The PDK used here is IHP SG13G2 with a modified .lib file: the timing, capacitance and power values were changed, while the .lef, .gds and wire RC files are unchanged. All results below are for the modified .lib, and differ from what the original PDK gives.

<file path="src/rtl/shift_add_mul.sv">
// Iterative unsigned shift-and-add multiplier, one WIDTH-bit adder.
// Operands in over valid/ready; 2*WIDTH product held until accepted.
module shift_add_mul #(
  parameter int WIDTH = 32
) (
  input  logic             clk,
  input  logic             rst,
  input  logic             in_valid,
  output logic             in_ready,
  input  logic [WIDTH-1:0] a,
  input  logic [WIDTH-1:0] b,
  output logic             busy,
  output logic             out_valid,
  input  logic             out_ready,
  output logic [WIDTH-1:0] product_hi,
  output logic [WIDTH-1:0] product_lo
);

  localparam int CW = $clog2(WIDTH) + 1;
  localparam logic [1:0] IDLE = 2'd0;
  localparam logic [1:0] RUN  = 2'd1;
  localparam logic [1:0] DONE = 2'd2;
  localparam logic [CW-1:0] LAST = CW'(WIDTH - 1);

  logic [1:0]       state;
  logic [WIDTH-1:0] mcand;
  logic [WIDTH-1:0] p_hi;
  logic [WIDTH-1:0] p_lo;
  logic [CW-1:0]    cnt;
  logic [WIDTH-1:0] addend;
  logic [WIDTH:0]   sum;

  assign addend = p_lo[0] ? mcand : '0;
  // The single shared adder; its carry becomes the new accumulator MSB.
  assign sum = {1'b0, p_hi} + {1'b0, addend};

  assign in_ready   = (state == IDLE);
  assign busy       = (state == RUN);
  assign out_valid  = (state == DONE);
  assign product_hi = p_hi;
  assign product_lo = p_lo;

  always_ff @(posedge clk) begin
    if (rst) begin
      state <= IDLE;
      mcand <= '0;
      p_hi  <= '0;
      p_lo  <= '0;
      cnt   <= '0;
    end else begin
      unique case (state)
        IDLE: begin
          if (in_valid) begin
            mcand <= a;
            p_hi  <= '0;
            p_lo  <= b;
            cnt   <= '0;
            state <= RUN;
          end
        end
        RUN: begin
          p_hi <= sum[WIDTH:1];
          p_lo <= {sum[0], p_lo[WIDTH-1:1]};
          cnt  <= cnt + 1'b1;
          if (cnt == LAST)
            state <= DONE;
        end
        DONE: begin
          if (out_ready)
            state <= IDLE;
        end
        default: state <= IDLE;
      endcase
    end
  end

endmodule

</file>
<file path="config.mk">
export PLATFORM = ihp-sg13g2
export DESIGN_NAME = shift_add_mul
export DESIGN_NICKNAME = d
export VERILOG_FILES = /design/src/rtl/shift_add_mul.sv
export SDC_FILE = /design/constraint.sdc
export NUM_CORES = 1
export LEC_CHECK = 0
export BUFFER_PORTS_ARGS = -buffer_cell sg13g2_buf_2
export CORE_MARGIN = 25
export CORE_UTILIZATION = 58
export DETAILED_ROUTE_END_ITERATION = 8
export GPL_TIMING_DRIVEN = 0
export HOLD_SLACK_MARGIN = 0.03
export LIB_FILES = /design/modified/sg13g2_stdcell_typ_1p20V_25C.lib
export PLACE_DENSITY_LB_ADDON = 0.25
export SYNTH_ARGS = -nofsm -noshare
export SYNTH_HDL_FRONTEND = slang
export SYNTH_SLANG_ARGS = --single-unit
</file>
<file path="constraint.sdc">
create_clock -name clk -period 2.6 [get_ports clk]
set_input_delay 0.52 -clock clk [delete_from_list [all_inputs] [get_ports clk]]
set_output_delay 0.52 -clock clk [all_outputs]
set_load 0.01 [all_outputs]
</file>
<file path="ihp-sg13g2_excerpts/config.mk">
# Some lines of ihp-sg13g2/config.mk
# The design's config.mk overrides what is set with ?=.
export DONT_USE_CELLS += \
sg13g2_lgcp_1 \
sg13g2_sighold \
sg13g2_slgcp_1 \
sg13g2_dfrbp_2
export IO_PLACER_V ?= Metal2
export IO_PLACER_H ?= Metal3
export CORE_MARGIN ?= 17.5
export PLACE_DENSITY ?= 0.65
export MIN_ROUTING_LAYER    ?= Metal2
export MAX_ROUTING_LAYER    ?= Metal5
</file>
<file path="ihp-sg13g2_excerpts/tech.lef">
# Some lines of ihp-sg13g2/lef/sg13g2_tech.lef
LAYER Metal1
  TYPE ROUTING ;
  DIRECTION HORIZONTAL ;
  PITCH 0.42 ;
  WIDTH 0.16 ;
END Metal1
LAYER Metal2
  TYPE ROUTING ;
  DIRECTION VERTICAL ;
  PITCH 0.48 ;
  WIDTH 0.20 ;
END Metal2
LAYER Metal3
  TYPE ROUTING ;
  DIRECTION HORIZONTAL ;
  PITCH 0.42 ;
  WIDTH 0.20 ;
END Metal3
LAYER Metal4
  TYPE ROUTING ;
  DIRECTION VERTICAL ;
  PITCH 0.48 ;
  WIDTH 0.20 ;
END Metal4
LAYER Metal5
  TYPE ROUTING ;
  DIRECTION HORIZONTAL ;
  PITCH 0.42 ;
  WIDTH 0.20 ;
END Metal5
# Some lines of ihp-sg13g2/lef/sg13g2_stdcell.lef
SITE CoreSite
  CLASS CORE ;
  SIZE 0.48 BY 3.78 ;
END CoreSite
</file>
<file path="ihp-sg13g2_excerpts/setRC.tcl">
# Some lines of ihp-sg13g2/setRC.tcl
# kohm/um and pF/um, for estimates until the routed wires are extracted.
set_layer_rc -layer Metal2 -resistance 2.53519E-03 -capacitance 1.69121E-04
set_layer_rc -layer Metal3 -resistance 1.54329E-03 -capacitance 1.82832E-04
set_layer_rc -layer Metal4 -resistance 6.31424E-04 -capacitance 1.66454E-04
set_layer_rc -layer Metal5 -resistance 6.84051E-04 -capacitance 8.57431E-05
set_wire_rc -signal -resistance 2.07259E-03 -capacitance 1.73072E-04
set_wire_rc -clock -resistance 2.48603E-03 -capacitance 1.44812E-04
</file>
<file path="ihp-sg13g2_excerpts/modified/cells.lib">
/* Modified .lib (not the original IHP SG13G2 values) */
/* An excerpt, not the whole library; the values are the modified ones that the flow read. Cells:
   for some kinds of gate, the type with the most total area after synthesis of run 1. Some cells of
   the worst setup path after layout of run 1 are included. Some of that path's arcs have their
   delay table, with only the index points near the path's slews and loads. Of an arc's conditions,
   only those that set its delay on the path are kept. The other tables are samples, cut to their
   first index points. Other cells, attributes and tables are omitted. */
/* /design/modified/sg13g2_stdcell_typ_1p20V_25C.lib (modified) */
library (sg13g2_stdcell_typ_1p20V_25C) {
  delay_model : table_lookup;
  capacitive_load_unit (1,pf);
  leakage_power_unit : "1pW";
  time_unit : "1ns";
  voltage_unit : "1V";
  nom_voltage : 1.2;
  power_lut_template (POWER_7x7ds1) {
    variable_1 : input_transition_time;
    variable_2 : total_output_net_capacitance;
  }
  lu_table_template (TIMING_DELAY_7x7ds1) {
    variable_1 : input_net_transition;
    variable_2 : total_output_net_capacitance;
  }
  power_lut_template (passive_POWER_7x1ds1) {
    variable_1 : input_transition_time;
  }
  cell (sg13g2_a21oi_1) {
    area : 9.072;
    cell_leakage_power : 107.608;
    pin (Y) {
      direction : "output";
      function : "!((A1*A2)+B1)";
      internal_power () {
        related_pin : "B1";
        rise_power (POWER_7x7ds1) {
          index_1 ("0.0186, 0.0966");
          index_2 ("0.001, 0.0234, 0.039");
          values ( \
            "0.00114649, 0.00137523, 0.00135413", \
            "0.0011161, 0.00124801, 0.00127256" \
          );
        }
      }
    }
    pin (A1) {
      direction : "input";
      capacitance : 0.0036167;
    }
    pin (A2) {
      direction : "input";
      capacitance : 0.00365939;
    }
    pin (B1) {
      direction : "input";
      capacitance : 0.00345395;
    }
  }
  cell (sg13g2_a221oi_1) {
    area : 14.5152;
    pin (Y) {
      direction : "output";
      function : "!((A1*A2)+(B1*B2)+C1)";
      timing () {
        related_pin : "A1";
        timing_sense : negative_unate;
        timing_type : combinational;
        when : "(A2 * B1 * !B2 * !C1)";
        cell_rise (TIMING_DELAY_7x7ds1) {
          index_1 ("0.0186, 0.0966, 0.174");
          index_2 ("0.001, 0.0234");
          values ( \
            "0.108926, 0.313497", \
            "0.13784, 0.344556", \
            "0.157907, 0.367968" \
          );
        }
      }
    }
    pin (A1) {
      direction : "input";
      capacitance : 0.00355986;
    }
    pin (A2) {
      direction : "input";
      capacitance : 0.00360296;
    }
    pin (B1) {
      direction : "input";
      capacitance : 0.00350944;
    }
    pin (B2) {
      direction : "input";
      capacitance : 0.00362471;
    }
    pin (C1) {
      direction : "input";
      capacitance : 0.00342708;
    }
  }
  cell (sg13g2_and2_1) {
    area : 9.072;
    cell_leakage_power : 104.584;
    pin (X) {
      direction : "output";
      function : "(A*B)";
      timing () {
        related_pin : "A";
        timing_sense : positive_unate;
        timing_type : combinational;
        cell_rise (TIMING_DELAY_7x7ds1) {
          index_1 ("0.0186, 0.0966");
          index_2 ("0.001, 0.0234, 0.039");
          values ( \
            "0.0563529, 0.11482, 0.151967", \
            "0.0837141, 0.143008, 0.180091" \
          );
        }
      }
    }
    pin (A) {
      direction : "input";
      capacitance : 0.00239001;
    }
    pin (B) {
      direction : "input";
      capacitance : 0.00238395;
    }
  }
  cell (sg13g2_buf_1) {
    area : 7.2576;
    cell_leakage_power : 115.833;
    pin (X) {
      direction : "output";
      function : "A";
    }
    pin (A) {
      direction : "input";
      capacitance : 0.00303294;
    }
  }
  cell (sg13g2_buf_8) {
    area : 23.5872;
    pin (X) {
      direction : "output";
      function : "A";
      timing () {
        related_pin : "A";
        timing_sense : positive_unate;
        timing_type : combinational;
        cell_rise (TIMING_DELAY_7x7ds1) {
          index_1 ("0.0186, 0.0966");
          index_2 ("0.001, 0.1872");
          values ( \
            "0.0463724, 0.10683", \
            "0.0777532, 0.139187" \
          );
        }
      }
    }
    pin (A) {
      direction : "input";
      capacitance : 0.0114781;
    }
  }
  cell (sg13g2_dfrbpq_1) {
    area : 48.9888;
    cell_leakage_power : 551.357;
    pin (Q) {
      direction : "output";
      function : "IQ";
    }
    pin (CLK) {
      direction : "input";
      capacitance : 0.00354519;
      internal_power () {
        rise_power (passive_POWER_7x1ds1) {
          index_1 ("0.0186, 0.0966");
          values ( \
            "0.00718042, 0.00692933" \
          );
        }
      }
    }
    pin (D) {
      direction : "input";
      capacitance : 0.00181711;
    }
    pin (RESET_B) {
      direction : "input";
      capacitance : 0.00651092;
    }
    ff (IQ,IQN) {
      clear : "RESET_B'";
      clocked_on : "CLK";
      next_state : "D";
    }
  }
  cell (sg13g2_dfrbpq_2) {
    area : 50.8032;
    pin (Q) {
      direction : "output";
      function : "IQ";
      timing () {
        related_pin : "CLK";
        timing_sense : non_unate;
        timing_type : rising_edge;
        cell_rise (TIMING_DELAY_7x7ds1) {
          index_1 ("0.0186, 0.0966");
          index_2 ("0.001, 0.0468");
          values ( \
            "0.144032, 0.205751", \
            "0.176324, 0.238035" \
          );
        }
      }
    }
    pin (CLK) {
      direction : "input";
      capacitance : 0.0035572;
    }
    pin (D) {
      direction : "input";
      capacitance : 0.0018218;
    }
    pin (RESET_B) {
      direction : "input";
      capacitance : 0.00656732;
    }
    ff (IQ,IQN) {
      clear : "RESET_B'";
      clocked_on : "CLK";
      next_state : "D";
    }
  }
  cell (sg13g2_inv_1) {
    area : 5.4432;
    cell_leakage_power : 65.5233;
    pin (Y) {
      direction : "output";
      function : "!(A)";
      timing () {
        related_pin : "A";
        timing_sense : negative_unate;
        timing_type : combinational;
        cell_rise (TIMING_DELAY_7x7ds1) {
          index_1 ("0.0186, 0.0966");
          index_2 ("0.001, 0.0234, 0.039");
          values ( \
            "0.0195365, 0.0806521, 0.12173", \
            "0.0378417, 0.12101, 0.163725" \
          );
        }
      }
    }
    pin (A) {
      direction : "input";
      capacitance : 0.00286745;
    }
  }
  cell (sg13g2_mux2_1) {
    area : 18.144;
    cell_leakage_power : 248.802;
    pin (X) {
      direction : "output";
      function : "(!S*A0)+(S*A1)";
      timing () {
        related_pin : "A0";
        timing_sense : positive_unate;
        timing_type : combinational;
        cell_rise (TIMING_DELAY_7x7ds1) {
          index_1 ("0.0186, 0.0966");
          index_2 ("0.001, 0.0234, 0.039");
          values ( \
            "0.0590995, 0.111927, 0.145133", \
            "0.0856657, 0.138743, 0.172021" \
          );
        }
      }
    }
    pin (A0) {
      direction : "input";
      capacitance : 0.0035313;
    }
    pin (A1) {
      direction : "input";
      capacitance : 0.00366345;
    }
    pin (S) {
      direction : "input";
      capacitance : 0.00641389;
    }
  }
  cell (sg13g2_nand2_1) {
    area : 7.2576;
    cell_leakage_power : 65.8089;
    pin (Y) {
      direction : "output";
      function : "!(A*B)";
      internal_power () {
        related_pin : "B";
        rise_power (POWER_7x7ds1) {
          index_1 ("0.0186, 0.0966");
          index_2 ("0.001, 0.0234");
          values ( \
            "0.00141943, 0.00152679", \
            "0.00130842, 0.00142773" \
          );
        }
      }
    }
    pin (A) {
      direction : "input";
      capacitance : 0.00392486;
    }
    pin (B) {
      direction : "input";
      capacitance : 0.00405024;
    }
  }
  cell (sg13g2_nand3b_1) {
    area : 12.7008;
    pin (Y) {
      direction : "output";
      function : "!(!A_N*B*C)";
      timing () {
        related_pin : "C";
        timing_sense : negative_unate;
        timing_type : combinational;
        cell_fall (TIMING_DELAY_7x7ds1) {
          index_1 ("0.0186, 0.0966");
          index_2 ("0.001, 0.0234");
          values ( \
            "0.0566206, 0.184532", \
            "0.0801084, 0.213334" \
          );
        }
      }
    }
    pin (A_N) {
      direction : "input";
      capacitance : 0.00302268;
    }
    pin (B) {
      direction : "input";
      capacitance : 0.0040434;
    }
    pin (C) {
      direction : "input";
      capacitance : 0.00406618;
    }
  }
  cell (sg13g2_nor2_1) {
    area : 7.2576;
    cell_leakage_power : 74.6312;
    pin (Y) {
      direction : "output";
      function : "!(A+B)";
    }
    pin (A) {
      direction : "input";
      capacitance : 0.00419614;
    }
    pin (B) {
      direction : "input";
      capacitance : 0.0040283;
    }
  }
  cell (sg13g2_nor3_2) {
    area : 16.3296;
    pin (Y) {
      direction : "output";
      function : "!(A+B+C)";
      timing () {
        related_pin : "A";
        timing_sense : negative_unate;
        timing_type : combinational;
        cell_fall (TIMING_DELAY_7x7ds1) {
          index_1 ("0.0186, 0.0966, 0.174");
          index_2 ("0.001, 0.0468");
          values ( \
            "0.0338915, 0.104586", \
            "0.0730314, 0.165471", \
            "0.0959186, 0.212746" \
          );
        }
      }
    }
    pin (A) {
      direction : "input";
      capacitance : 0.00794837;
    }
    pin (B) {
      direction : "input";
      capacitance : 0.00793748;
    }
    pin (C) {
      direction : "input";
      capacitance : 0.00768915;
    }
  }
  cell (sg13g2_o21ai_1) {
    area : 9.072;
    cell_leakage_power : 117.775;
    pin (Y) {
      direction : "output";
      function : "!((A1+A2)*B1)";
      timing () {
        related_pin : "B1";
        timing_sense : negative_unate;
        timing_type : combinational;
        when : "(!A1 * A2)";
        cell_rise (TIMING_DELAY_7x7ds1) {
          index_1 ("0.0966, 0.174");
          index_2 ("0.001, 0.0234");
          values ( \
            "0.0509918, 0.150201", \
            "0.0637625, 0.187119" \
          );
        }
      }
    }
    pin (A1) {
      direction : "input";
      capacitance : 0.00424815;
    }
    pin (A2) {
      direction : "input";
      capacitance : 0.00420916;
    }
    pin (B1) {
      direction : "input";
      capacitance : 0.00404413;
    }
  }
  cell (sg13g2_or2_1) {
    area : 9.072;
    cell_leakage_power : 147.066;
    pin (X) {
      direction : "output";
      function : "(A+B)";
    }
    pin (A) {
      direction : "input";
      capacitance : 0.00259219;
    }
    pin (B) {
      direction : "input";
      capacitance : 0.00241198;
    }
  }
  cell (sg13g2_or3_2) {
    area : 14.5152;
    pin (X) {
      direction : "output";
      function : "(A+B+C)";
      timing () {
        related_pin : "C";
        timing_sense : positive_unate;
        timing_type : combinational;
        cell_rise (TIMING_DELAY_7x7ds1) {
          index_1 ("0.0966, 0.174");
          index_2 ("0.001, 0.0468");
          values ( \
            "0.0855616, 0.144125", \
            "0.107423, 0.168012" \
          );
        }
      }
    }
    pin (A) {
      direction : "input";
      capacitance : 0.00271497;
    }
    pin (B) {
      direction : "input";
      capacitance : 0.00264762;
    }
    pin (C) {
      direction : "input";
      capacitance : 0.00251655;
    }
  }
  cell (sg13g2_tiehi) {
    area : 7.2576;
    cell_leakage_power : 66.1954;
    pin (L_HI) {
      direction : "output";
      function : "1";
    }
  }
  cell (sg13g2_xnor2_1) {
    area : 14.5152;
    cell_leakage_power : 155.814;
    pin (Y) {
      direction : "output";
      function : "!(A^B)";
      timing () {
        related_pin : "A";
        timing_sense : non_unate;
        timing_type : combinational;
        cell_rise (TIMING_DELAY_7x7ds1) {
          index_1 ("0.0186, 0.0966");
          index_2 ("0.001, 0.0234, 0.039");
          values ( \
            "0.055484, 0.190143, 0.281874", \
            "0.0835766, 0.222955, 0.315057" \
          );
        }
      }
    }
    pin (A) {
      direction : "input";
      capacitance : 0.00545314;
    }
    pin (B) {
      direction : "input";
      capacitance : 0.00493566;
    }
  }
}
</file>
(results with the modified .lib)
== The excerpt's cells in the synthesized netlist of run 1 ==
{| class="wikitable"
|+ Cells by type
! cell type !! number !! total area (um^2)
|-
| dfrbpq_1 || 104 || 5094.8
|-
| nand2_1 || 207 || 1502.3
|-
| a21oi_1 || 136 || 1233.8
|-
| nor2_1 || 103 || 747.5
|-
| xnor2_1 || 43 || 624.2
|-
| o21ai_1 || 59 || 535.2
|-
| buf_1 || 59 || 428.2
|-
| inv_1 || 34 || 185.1
|-
| buf_8 || 5 || 117.9
|-
| and2_1 || 12 || 108.9
|-
| or2_1 || 12 || 108.9
|-
| a221oi_1 || 7 || 101.6
|-
| nand3b_1 || 6 || 76.2
|-
| nor3_2 || 2 || 32.7
|-
| or3_2 || 2 || 29.0
|-
| mux2_1 || 1 || 18.1
|-
| tiehi || 1 || 7.3
|-
| other types (20) || 186 || 2158.9
|-
| total || 979 || 13110.7
|}

== Slew, load and delay along the final worst setup path of run 1 ==
With extracted wires. A load is pins plus wire; the timer also models wire resistance, so a delay can differ from the table's value at that load.

* Kind: flip-flop to flip-flop
* Clock arrival at the launching flip-flop: 0.2847 ns

{| class="wikitable"
|+ Arc by arc
! cell type !! arc !! edges !! input wire delay (ns) !! slew at the input (ns) !! fanout !! load capacitance (pF) !! cell delay (ns) !! arrival at the output (ns)
|-
| dfrbpq_2 || CLK->Q || rise->rise || 0.0000 || 0.0277 || 7 || 0.0425 || 0.2031 || 0.4879
|-
| buf_1 || A->X || rise->rise || 0.0010 || 0.0828 || 2 || 0.0092 || 0.0840 || 0.5728
|-
| nand3b_1 || C->Y || rise->fall || 0.0001 || 0.0394 || 1 || 0.0063 || 0.0932 || 0.6661
|-
| nand3_1 || C->Y || fall->rise || 0.0001 || 0.0722 || 1 || 0.0054 || 0.0628 || 0.7290
|-
| nand4_1 || B->Y || rise->fall || 0.0000 || 0.0477 || 2 || 0.0116 || 0.1564 || 0.8854
|-
| a221oi_1 || A1->Y || fall->rise || 0.0001 || 0.1535 || 1 || 0.0094 || 0.2308 || 1.1163
|-
| buf_2 || A->X || rise->rise || 0.0002 || 0.1837 || 2 || 0.0123 || 0.1145 || 1.2309
|-
| nand3b_1 || B->Y || rise->fall || 0.0001 || 0.0350 || 1 || 0.0051 || 0.0815 || 1.3126
|-
| buf_2 || A->X || fall->fall || 0.0000 || 0.0644 || 4 || 0.0260 || 0.0962 || 1.4088
|-
| a21oi_1 || A2->Y || fall->rise || 0.0006 || 0.0435 || 1 || 0.0067 || 0.1000 || 1.5093
|-
| or3_2 || A->X || rise->rise || 0.0001 || 0.0882 || 1 || 0.0212 || 0.1168 || 1.6262
|-
| buf_8 || A->X || rise->rise || 0.0006 || 0.0457 || 4 || 0.0236 || 0.0646 || 1.6913
|-
| nand4_1 || D->Y || rise->fall || 0.0004 || 0.0215 || 1 || 0.0042 || 0.1026 || 1.7943
|-
| buf_2 || A->X || fall->fall || 0.0000 || 0.0940 || 2 || 0.0140 || 0.0945 || 1.8888
|-
| a221oi_1 || A1->Y || fall->rise || 0.0002 || 0.0294 || 1 || 0.0054 || 0.1534 || 2.0425
|-
| or3_2 || C->X || rise->rise || 0.0001 || 0.1390 || 3 || 0.0239 || 0.1272 || 2.1697
|-
| o21ai_1 || B1->Y || rise->fall || 0.0005 || 0.0501 || 3 || 0.0166 || 0.1122 || 2.2825
|-
| a22oi_1 || A1->Y || fall->rise || 0.0002 || 0.1186 || 2 || 0.0152 || 0.1790 || 2.4617
|-
| nor3_2 || A->Y || rise->fall || 0.0001 || 0.1643 || 1 || 0.0064 || 0.1063 || 2.5681
|-
| buf_2 || A->X || fall->fall || 0.0001 || 0.0673 || 3 || 0.0212 || 0.0922 || 2.6603
|-
| buf_1 || A->X || fall->fall || 0.0002 || 0.0375 || 1 || 0.0078 || 0.0642 || 2.7248
|-
| o21ai_1 || A1->Y || fall->rise || 0.0001 || 0.0278 || 1 || 0.0083 || 0.1236 || 2.8485
|-
| nand3_1 || C->Y || rise->fall || 0.0001 || 0.1184 || 1 || 0.0097 || 0.1345 || 2.9830
|-
| o21ai_1 || B1->Y || fall->rise || 0.0002 || 0.1062 || 1 || 0.0020 || 0.0572 || 3.0404
|}

* Data arrival time: 3.0404 ns
* Data required time: 2.7728 ns
* Slack: -0.2676 ns

(results with the modified .lib)
==> metrics list, run 1 <==
- Die outline height: 200 um
- On the final layout, the worst hold slack is 0.297 ns.
- Setup slack on the critical path of the routed design comes to -0.268 ns.
* Setup violation total in the final timing report: 6
- Critical path launch point type: flip-flop
* Final total negative setup slack: -0.723 ns
- Clock Skews: 0.00476 ns
* Starting density of the core: 59.4%
* Vias per inst: 6.04
- CTS H-Tree Depth: 4
* Share of the yosys chip area belonging to registers: 38.9%
* Fillcell total: 966
- On the critical path the largest part of the delay comes from simple AND/OR/NAND/NOR gates.
- Together, buffers and inverters on the worst path number 7.
- Subtracting the final worst setup slack from the clock period gives 2.87 ns.
- Dividing the detail-routed wire length by the instance count gives 25.6 um.
- # clock sinks: 104
- The longest clock path from root to sink contains 2 buffers.
- Simple-Gate Fraction of Synth Area: 25.8%
- The largest individual stage delay along the critical path comes from the cell sg13g2_a221oi_1.
- Data arrival, critical path: 3.04 ns
- The number of global-route vias before repair was 7867.
- Slowest Stage Delay on Critical Path: 0.23 ns
- After technology mapping, the gate count stands at 979.
- Clock latency on the worst-skew pair, taken at its later pin, is 0.29 ns.
* Synthesized-area fraction occupied by ao, oa, aoi and oai cells: 19.9%
- The top cell type by area accounts for 38.9% of the synthesized area.
* Setup repair after global routing missed its margin: yes
* Transition time of the tightest slew-check pin: about 0.42 ns
* Sw Pwr: 0.923 mW
- Hold violation count in the final report: 0
* Number of buffers added to fix hold violations after cts: 0
* Worst-path cell chain: buf_1 > nand3b_1 > nand3_1 > nand4_1 > a221oi_1 > buf_2 > nand3b_1 > buf_2 > a21oi_1 > or3_2 > buf_8 > nand4_1 > buf_2 > a221oi_1 > or3_2 > o21ai_1 > a22oi_1 > nor3_2 > buf_2 > buf_1 > o21ai_1 > nand3_1 > o21ai_1
- Type of the worst setup path: reg -> reg
- OpenSTA, run right after detailed placement, puts the worst setup slack at -0.410 ns.
- The pre-antenna-repair detailed-routing pass consisted of 5 iterations.
- Buffers placed on the I/O ports in this run total around 130.
* Floorplan row count: 39
- Of the cells placed in the final design, the portion with a size suffix greater than 1 is 18.3%.
* Slew Limit Headroom: between 80% and 90%
- IR analysis of the VDD net gives a maximum drop of between 4 and 5 mV.
* All-Layer GR Usage: around an eighth
- Synth area leaders: sg13g2_dfrbpq_1 (39%), sg13g2_nand2_1 (11%), sg13g2_a21oi_1 (9.4%), sg13g2_nor2_1 (5.7%), sg13g2_xnor2_1 (4.8%)
- The synthesized netlist devotes 7.31% of its cell area to XOR and XNOR gates.
- After floorplanning, the core was sized to cover ~0.022 mm2.
* Total power divided by cell area: around 180 mW/mm2
* Layout Area Growth over Synthesis: 33.0%
* Endpoint type of the worst setup path: flip-flop
- Detail Placement HPWL: 25.7 mm
- Wires add up to 36.5 mm.
- Of the total power, combinational logic draws a little under an eighth.
- Static power due to leakage: 424 nW
- Cell mode on critical path: sg13g2_buf_2
- Pins over their fanout limit: 1
- After synthesis, the largest family of logic cells by area is simple AND/OR/NAND/NOR gates.
* Detailed router's first-iteration violation count: about 750
- Number of well-tap cells placed: 0
* Number of routed nets with antenna violations: 0
* Most frequent cell after synthesis: sg13g2_nand2_1
- The most used flip-flop cell after synthesis is sg13g2_dfrbpq_1.
- Cell area after placement: around 0.015 mm2
* Antenna violations before repair: 0
- STA puts the critical path data required time at 2.77 ns.
* Path type of the worst min-delay path: reg -> reg
- The final layout contains 1490 nets.
* Final-report max-slew violation count: 0
- Clock-pin slew reported for the worst setup and hold paths after clock tree synthesis: around 0.03 ns
- Count of boundary I/O pins: 135
- TritonCTS built the clock tree.
- Synth Area per Inst: 13.4 um2
- The final reports fail on fanout limit, setup timing.
* Result of the run: complete, but fails checks
* Residual DRC count: 0
- Across the run, the number of max-cap violations was 0.
- Die width: 200 um
- Routability-driven placement finished with a final weighted congestion of 0.543.
* Largest fanout of any net on the critical path: 7
* Crit share post-route: 110%
- The number of clock buffers added by TritonCTS is 17.
- Post-route core utilization: 79.0%
- The synthesized netlist contains 37 unique library cells.
- After synthesis the netlist holds a flip-flop and latch count of 104.
* Switching fraction of total power: 29.9%
- Diodes inserted: 0
- Registers are responsible for 49.0% of the overall power.
* Internal power of the cells: 2.16 mW
- After routing the design area is 0.0174 mm2.
* Area leader, netlist: sg13g2_dfrbpq_1
- For this run the aggregate overflow at the end of global routing stands at 0.
- Proportion of synthesized area in mux cells: 0.138%
* Max Fclk: approximately 350 MHz
- The root buffer cell chosen for the clock tree is sg13g2_buf_8.
- Yosys warning total: 1
- The mapped netlist covers 0.0131 mm2.
- Share of power burned in the clock network: between 30% and 40%
* Cell types with the highest counts after synthesis: sg13g2_nand2_1 (207), sg13g2_a21oi_1 (136), sg13g2_dfrbpq_1 (104)
- Largest net degree at the start of global routing: 17
* First-pass GRT wire length: 53.1 mm
* Vias: between 8000 and 9000
* Die area: 0.0401 mm2
==> worst min-delay path, cell delays in order, from the launching register on <==
cell             delay (ns)
sg13g2_dfrbpq_2        0.17
sg13g2_nand2_1         0.04
sg13g2_a21oi_1         0.06
==> state kept, by name, indices dropped and copies added (netlist names) <==
name / flops
state: 2
product_lo: 32
mcand: 32
product_hi: 32
cnt: 6
==> what timing repair did <==
| item | 4_1_cts | 5_1_grt |
|---|---|---|
| resized for setup | 44 | 31 |
| cloned | 0 | 0 |
| pin swaps | 31 | 47 |
| setup buffers | 79 | 65 |
| endpoints found under the setup margin | 25 | 16 |
==> placed cells by master (no fill, tap or decap), types with 2 or more instances in the layout <==
| cell | n |
|---|---|
| sg13g2_buf_1 | 219 |
| sg13g2_nand2_1 | 206 |
| sg13g2_buf_2 | 173 |
| sg13g2_a21oi_1 | 130 |
| sg13g2_tiehi | 104 |
| sg13g2_nor2_1 | 91 |
| sg13g2_dfrbpq_1 | 88 |
| sg13g2_o21ai_1 | 59 |
| sg13g2_a22oi_1 | 53 |
| sg13g2_xnor2_1 | 43 |
| sg13g2_inv_1 | 33 |
| sg13g2_nand3_1 | 24 |
| sg13g2_xor2_1 | 23 |
| sg13g2_buf_16 | 17 |
| sg13g2_dfrbpq_2 | 16 |
| sg13g2_nor2_2 | 14 |
| sg13g2_buf_4 | 13 |
| sg13g2_or2_1 | 12 |
| sg13g2_nor3_1 | 12 |
| sg13g2_and2_1 | 11 |
| sg13g2_a21o_1 | 11 |
| sg13g2_nand4_1 | 10 |
| sg13g2_buf_8 | 7 |
| sg13g2_a21oi_2 | 7 |
| sg13g2_a221oi_1 | 7 |
| sg13g2_nor4_1 | 7 |
| sg13g2_nor2b_1 | 6 |
| sg13g2_nand3b_1 | 6 |
| sg13g2_nand2b_1 | 5 |
| sg13g2_nor3_2 | 5 |
| sg13g2_or4_1 | 3 |
| sg13g2_or3_2 | 2 |
==> cell type report <==
cell class / count / area (um2) / area share [%]
Inverter: 35 / 198 / 1.13
Timing Repair Buffer: 324 / 2720 / 15.6
Buffer: 80 / 744 / 4.26
Tie cell: 104 / 755 / 4.33
Sequential cell: 104 / 5120 / 29.4
Multi-Input combinational cell: 756 / 7090 / 40.6
Clock buffer: 25 / 822 / 4.71
==> final timing paths <==
check                                   from                           to  slack (ns)  depth (start not counted)
setup / recovery  product_hi[7]$_SDFFE_PP0P_  product_hi[31]$_SDFFE_PP0P_       -0.27                         23
hold reg to reg        mcand[0]$_SDFFE_PP0P_        mcand[0]$_SDFFE_PP0P_        0.30                          2
hold / removal         mcand[0]$_SDFFE_PP0P_        mcand[0]$_SDFFE_PP0P_        0.30                          2
setup reg to reg  product_hi[7]$_SDFFE_PP0P_  product_hi[31]$_SDFFE_PP0P_       -0.27                         23
==> per-layer routing <==
metal   routed length [um]  GRT usage, %  up-vias  share of wire [%]
Metal4                3780         0.804       33                 10
Metal5                 293         0.204        -               0.80
Metal1                   -             -     4168                  -
Metal3               15000          17.4      587                 41
Metal2               17400          29.5     3840                 48
==> power by group through the flow <==
stage,Sequential [mW],Clock [mW],Combinational (mW)
after global placement,1.52,0,0.318
after floorplan,1.51,0,0.202
after global routing,1.52,1.28,0.410
final,1.51,1.20,0.370
after CTS,1.51,1.22,0.358
after detailed placement,1.52,0,0.350
==> logic make-up after synthesis <==
group	Yosys count
xor+xnor	66
other cells	1
simple gates	421
compound gates	268
flops	104
buf+inv	118
mux	1
==> stage by stage <==
stage / total power, mW / std cells
after CTS: 3.09 / 1378
after detailed placement: 1.87 / 1274
final: 3.08 / 1428
after global routing: 3.20 / 1428
after floorplan: 1.71 / 1082
after global placement: 1.83 / 1215
No activity file was read; power rests on OpenSTA's default activity.
==> run 2, diff against run 1 <==
- RECOVER_POWER: default -> 100
(results with the modified .lib)
==> run 2 against run 1 <==
The flow still finishes with violations (fanout limit, setup timing); worst setup slack worse by 0.0033 ns; clock power about the same; critical path depth is the same; final cell count unchanged; global-route usage unchanged; non-clock buffer count unchanged.
==> metrics list, run 2 (synthesis gave the netlist of run 1 again) <==
- Area of combinational cells with multiple inputs: just over 0.007 mm2
* Antenna violations before repair: 0
- Static power due to leakage: 422 nW
- The worst setup path is of the reg -> reg kind.
* Hold violation count in the final report: 0
- Insertion delay to the later sink of the worst-skew pair: 0.29 ns
- Place WS: -0.410 ns
- The internal portion of the total power is 2.16 mW.
- Residual DRC count: 0
- Clock-pin slew reported for the worst setup and hold paths after clock tree synthesis: 0.03 ns
- Summing over every cut layer, the via total after detailed routing is approximately 8700.
- Max Fclk: 348 MHz
* Number of well-tap cells placed: 0
- Dividing the detail-routed wire length by the instance count gives 25.5 um.
* Setup repair after global routing missed its margin: yes
* Result of the run: complete, but fails checks
- Buffers inserted during clock tree synthesis total 17.
* Clock Skews: 0.00562 ns
- At the pin with the least slew margin, the transition time is around 0.39 ns.
- During I/O placement, the number of pins put on the boundary was 135.
* Crit share post-route: 110%
* Sequential share of power: 49.0%
- Number of buffer and inverter stages on the critical path: 7
- The repair_antennas step left the layout with diodes totalling 0.
- The number of max-fanout violations in the final report came to 1.
* Worst-path cell chain: buf_1 > nand3b_1 > nand3_1 > nand4_1 > a221oi_1 > buf_2 > nand3b_1 > buf_2 > a21oi_1 > or3_2 > buf_8 > nand4_1 > buf_2 > a221oi_1 > or3_2 > o21ai_1 > a22oi_1 > nor3_2 > buf_2 > buf_1 > o21ai_1 > nand3_1 > o21ai_1
- Post-route core utilization: 78.5%
* Die outline height: 200 um
- Final worst slack: -0.271 ns
- Broken down by cell family, the worst path's largest delay share belongs to simple AND/OR/NAND/NOR gates.
- Of the total power, combinational logic draws 11.9%.
* Number of buffers on the longest clock path: 2
* Detail Placement HPWL: between 20 and 30 mm
- Number of iterations in the first detailed-routing pass: 5
- All-Layer GR Usage: roughly an eighth
* Fillcell total: 1001
- The design draws 3.08 mW.
- Total power divided by cell area: roughly 180 mW/mm2
- Detailed router's first-iteration violation count: 794
- Endpoint type of the worst setup path: flip-flop
* Commonest cells after routing, fill and taps aside: sg13g2_buf_1 (275), sg13g2_nand2_1 (206), sg13g2_a21oi_1 (130), sg13g2_buf_2 (118), sg13g2_tiehi (104)
* Critical path's slowest cell: sg13g2_a221oi_1
- The area growth from synthesis to layout is 32.2%.
- Final-stage net count: about 1500
- Cell area after placement: 0.0155 mm2
- Floorplan row count: 39
- Data arrival, critical path: 3.04 ns
* Share of power burned in the clock network: 39.1%
* # clock sinks: 104
- In this run the power spent charging and discharging nets is 0.922 mW.
- Wire length on Metal4: ~3.7 mm
- Number of global-route vias before repair: 7867
* Largest net degree at the start of global routing: 17
- Number of routed nets with antenna violations: 0
- Violations in the final reports: fanout limit, setup timing
* First-pass GRT wire length: approximately 53 mm
- In this run switching power makes up 29.9% of total power.
* Slew Limit Headroom: between 80% and 90%
* Final global-route overflow total: 0
* Final-report max-slew violation count: 0
- Port buffering added 133 buffers.
- The floorplan step defined a die boundary enclosing between 0.04 and 0.05 mm2.
* Most common cell after layout, fill and taps aside: sg13g2_buf_1
- Placer's final routability congestion estimate: 0.543
- Across the whole layout, storage elements account for between 0.005 and 0.006 mm2.
* Die width: ~200 um
* WL Metal3: 15.1 mm
- Setup violation total in the final timing report: 6
- The core region is 0.0221 mm2.
* Vias per inst: 6.07
- Path type of the worst min-delay path: reg -> reg
* Starting density of the core: 59.4%
- Fraction of layout instances using a drive strength above 1: 14.3%
* Post-route cell area: between 0.015 and 0.02 mm2
- Max-capacitance violation count: 0
- The worst setup path is launched from a flip-flop.
- Maximum vdd drop: 4.30 mV
* Final total negative setup slack: -0.770 ns
* Post-Route WL: 36.4 mm
- Data on the critical path is required at its endpoint by roughly 2.8 ns.
- Minimum period implied by the final worst setup slack: 2.87 ns
- Cell mode on critical path: sg13g2_buf_2
- The detailed router put a total of 17.4 mm of wire on Metal2.
- Largest fanout of any net on the critical path: 7
- TritonCTS built the clock tree.
- CTS H-Tree Depth: 4
- Number of buffers added to fix hold violations after cts: 0
- Clk Tree Root Cell: sg13g2_buf_8
- For this run, the slowest stage of the critical path takes around 0.23 ns.
## run 2: cell types whose count changed in the layout (fill, tap and decap cells not counted)
cell             before  now
sg13g2_dfrbpq_2      16   14
sg13g2_buf_2        173  118
sg13g2_buf_4         13   12
sg13g2_dfrbpq_1      88   90
sg13g2_buf_1        219  275
## run 2: per-layer routing
metal	vias to the layer above	track usage [%]	share of wire [%]
Metal5	-	0.204	0.60
Metal4	18	0.804	10
Metal3	574	17.4	41
Metal2	3906	29.5	48
Metal1	4170	-	-
## run 2: final timing paths
check	end	slack (ns)	startpoint	cells after the start
setup / recovery	product_hi[31]$_SDFFE_PP0P_	-0.27	product_hi[7]$_SDFFE_PP0P_	23
hold reg to reg	mcand[0]$_SDFFE_PP0P_	0.30	mcand[0]$_SDFFE_PP0P_	2
setup reg to reg	product_hi[31]$_SDFFE_PP0P_	-0.27	product_hi[7]$_SDFFE_PP0P_	23
hold / removal	mcand[0]$_SDFFE_PP0P_	0.30	mcand[0]$_SDFFE_PP0P_	2
## run 2: layout make-up
type | count | share of cell area, %
Buffer | 80 | 4.25
Clock buffer | 25 | 4.74
Inverter | 35 | 1.14
Multi-Input combinational cell | 756 | 40.9
Sequential cell | 104 | 29.5
Tie cell | 104 | 4.35
Timing Repair Buffer | 324 | 15.1
## run 2: power groups by stage
stage	clock network, mW	logic [mW]	registers, mW
after global routing	1.28	0.406	1.52
after CTS	1.22	0.358	1.51
after floorplan	0	0.202	1.51
final	1.20	0.365	1.51
after global placement	0	0.318	1.52
after detailed placement	0	0.350	1.52
## run 2: through the flow
step                cells  hold WS, ns
floorplan            1082        0.265
global placement     1215        0.277
detailed placement   1274        0.285
CTS                  1378        0.293
global route         1428        0.299
finish               1428        0.295
## run 2: repair_timing
| action | CTS | global route |
|---|---|---|
| resized for setup | 44 | 31 |
| setup buffers | 79 | 65 |
| endpoints found under the setup margin | 25 | 16 |
| pin swaps | 31 | 47 |
## run 2: worst register-to-register path, delay by kind of cell, from the launching register on
kind                   cells  stage delay (ns)
DFF                        1             0.20
buffers and inverters      7             0.63
AOI/OAI and AO/OA          7             0.96
and+or+nand+nor            9             0.98
==> run 3, diff against run 2 <==
- CORE_ASPECT_RATIO: default -> 1.75
(results with the modified .lib)
==> run 3 against run 2 <==
Combinational power is 2% higher; maximum frequency rose by 5.5%; hold slack better by 0.011 ns; critical endpoint is now product_hi[30]$_SDFFE_PP0P_; global-route usage up 0.14 points; clock power is essentially flat; critical path depth shrank 2; the flow still finishes with violations (fanout limit, setup timing).
==> metrics list, run 3 (synthesis gave the netlist of run 1 again) <==
- Result of the run: complete, but fails checks
- Violations in the final reports: fanout limit, setup timing
- Setup violations remaining at the end of the flow were counted as 5.
- Once routing completed, OpenROAD measured the worst setup slack at -0.121 ns.
- The initialized floorplan defines 52 standard-cell rows.
- The library cells used most frequently in the layout, excluding fill and tap cells, are sg13g2_nand2_1 (205), sg13g2_buf_1 (197), sg13g2_buf_2 (133), sg13g2_a21oi_1 (131), sg13g2_tiehi (104).
- In the final routing, the length of wire on Metal2 measures 17.7 mm.
- Clk Tree Root Cell: sg13g2_buf_8
- Detailed placement finished with a half-perimeter wire length of 27.3 mm.
- Once the floorplan was initialized, standard cells occupied between 50% and 60% of the core.
- Across every metal layer, demand over resource in global routing totals 11.8%.
* Pins over their fanout limit: 1
- Placer's final routability congestion estimate: 0.553
- The sequential cells in the finished layout cover a total of 0.00512 mm2.
- Most common cell after layout, fill and taps aside: sg13g2_nand2_1
- Layout Area Growth over Synthesis: 29.1%
* Fillcell total: 1004
* Data required time at the worst endpoint: 2.76 ns
- Die outline height: ~250 um
* Minimum period implied by the final worst setup slack: roughly 2.7 ns
- Crit share post-route: 105%
- The number of antenna violations at the first check in global routing was 0.
- Max-capacitance violation count: 0
* Total power divided by cell area: 182 mW/mm2
- The worst setup path is of the reg -> reg kind.
* Largest fanout of any net on the critical path: 6
- The worst setup path is captured at a flip-flop.
- For the pin with the worst max-slew slack, the measured transition is 0.444 ns.
* Vias per inst: 6.21
- Largest net degree at the start of global routing: 17
* Origin of the worst min-delay path: mcand[0]$_SDFFE_PP0P_
- Overall power consumption after layout is estimated at 3.08 mW.
- TritonCTS clock tree: built
* Post-route cell area: ~0.017 mm2
- Worst setup path startpoint: product_hi[1]$_SDFFE_PP0P_
- Wire length on Metal4: 4.35 mm
* Path type of the worst min-delay path: reg -> reg
* Vias: 8479
- Die width: 164 um
- In this run the tool buffered the top-level ports with approximately 130 buffer cells.
* First-pass GRT wire length: between 50 and 60 mm
- The first TritonRoute pass finished after 5 iterations.
* Residual DRC count: 0
- Summing all multi-input logic gate instances after layout gives about 0.0071 mm2.
* Number of global-route vias before repair: 7658
- In this run the number of H-tree levels came out at 4.
- The worst register-to-register path begins at product_hi[1]$_SDFFE_PP0P_.
- Static power due to leakage: 459 nW
- No sink is reached through more buffers than the 2 on the longest clock path.
- Based on the critical path, the design can be clocked at up to 367 MHz.
* Insertion delay to the later sink of the worst-skew pair: 0.28 ns
- Core area: approximately 0.022 mm2
- After clock tree synthesis, the flow added hold-fix buffers numbering 0.
* Final-stage net count: 1428
* Instance count after placement with tap cells included: 1274
- # clock sinks: 104
- In the final layout, the share of cells above drive strength 1 is 16.0%.
* Die area: around 0.04 mm2
- Final-report max-slew violation count: 0
* WL Metal3: approximately 14 mm
* Clock-pin slew reported for the worst setup and hold paths after clock tree synthesis: 0.03 ns
- Data arrival, critical path: 2.88 ns
- The worst setup path is launched from a flip-flop.
- The number of endpoints with negative hold slack in the final report is 0.
- Post-Route WL: 36.3 mm
- The clock arrives with 0.00428 ns of skew.
* Number of well-tap cells placed: 0
* Routed wire length per instance: 26.6 um
- Count of placed standard cells in the final layout, fillers left out: 1366
- The worst-case IR drop observed on VDD is 5.52 mV.
* Flop-to-flop setup slack: -0.12 ns
- For this run the aggregate overflow at the end of global routing stands at 0.
* Slew Limit Headroom: 82.3%
* Cell area after placement: 0.0155 mm2
* Total clock buffers created by CTS: 17
* Detailed router's first-iteration violation count: 737
- Setup repair after global routing could not meet its margin everywhere.
* Diodes inserted: 0
- Once detail routing completed, the nets flagged for antenna violations numbered 0.
- Count of boundary I/O pins: ~140
* Place WS: -0.469 ns
-- run 3: changes by cell type in the layout (fill, tap and decap cells not counted), sizes merged --
cell  before  now
buf      429  367
-- run 3: area by class of cell --
type                       instances  area share [%]
buffer                            78            4.15
clock buffer                      25            4.86
inverter                          35            1.22
multi-input combinational        756            41.8
sequential                       104            30.2
tie                              104            4.46
timing repair buffer             264            13.2
-- run 3: what timing repair did --
item | CTS | global route
resized for setup | 36 | 40
pin swaps | 33 | 52
setup endpoints to repair | 25 | 23
setup buffers | 50 | 33
-- run 3: layer usage --
layer	global-route usage [%]	share of wire, %
Metal3	15.8	39
Metal5	0	0.24
Metal4	1.52	12
Metal2	31.7	49
-- run 3: worst paths after layout --
kind                                                    end  cells after the start
worst min-delay path                  mcand[0]$_SDFFE_PP0P_                      2
worst min register to register        mcand[0]$_SDFFE_PP0P_                      2
worst max-delay path            product_hi[30]$_SDFFE_PP0P_                     21
worst max register to register  product_hi[30]$_SDFFE_PP0P_                     21
-- run 3: power breakdown --
part	switching, mW	internal [mW]	total (mW)
Clock	0.587	0.609	1.20
Combinational	0.284	0.0864	0.371
Sequential	0.0488	1.46	1.51
Total	0.920	2.16	3.08
-- run 3: metrics by stage --
stage / hold slack [ns] / TNS, ns / utilization (%)
2_1_floorplan: 0.265 / 0 / -
3_3_place_gp: 0.274 / -0.566 / 68.0
3_5_place_dp: 0.290 / -8.48 / 69.9
4_1_cts: 0.307 / 0 / 75.6
5_1_grt: 0.318 / -1.29 / 76.3
6_report: 0.306 / -0.374 / 76.3
-- run 3: critical path: stages (launching register included) --
cell,delay [ns]
sg13g2_dfrbpq_2,0.17
sg13g2_a22oi_1,0.12
sg13g2_o21ai_1,0.10
sg13g2_buf_2,0.10
sg13g2_buf_2,0.07
sg13g2_a21o_1,0.13
sg13g2_a221oi_1,0.16
sg13g2_buf_2,0.11
sg13g2_buf_2,0.07
sg13g2_nand3b_1,0.08
sg13g2_o21ai_1,0.06
sg13g2_buf_2,0.12
sg13g2_a22oi_1,0.16
sg13g2_or4_1,0.13
sg13g2_nand4_1,0.10
sg13g2_a22oi_1,0.14
sg13g2_a221oi_1,0.16
sg13g2_nor3_2,0.20
sg13g2_nand3b_1,0.12
sg13g2_nand4_1,0.14
sg13g2_mux2_1,0.13
sg13g2_o21ai_1,0.04
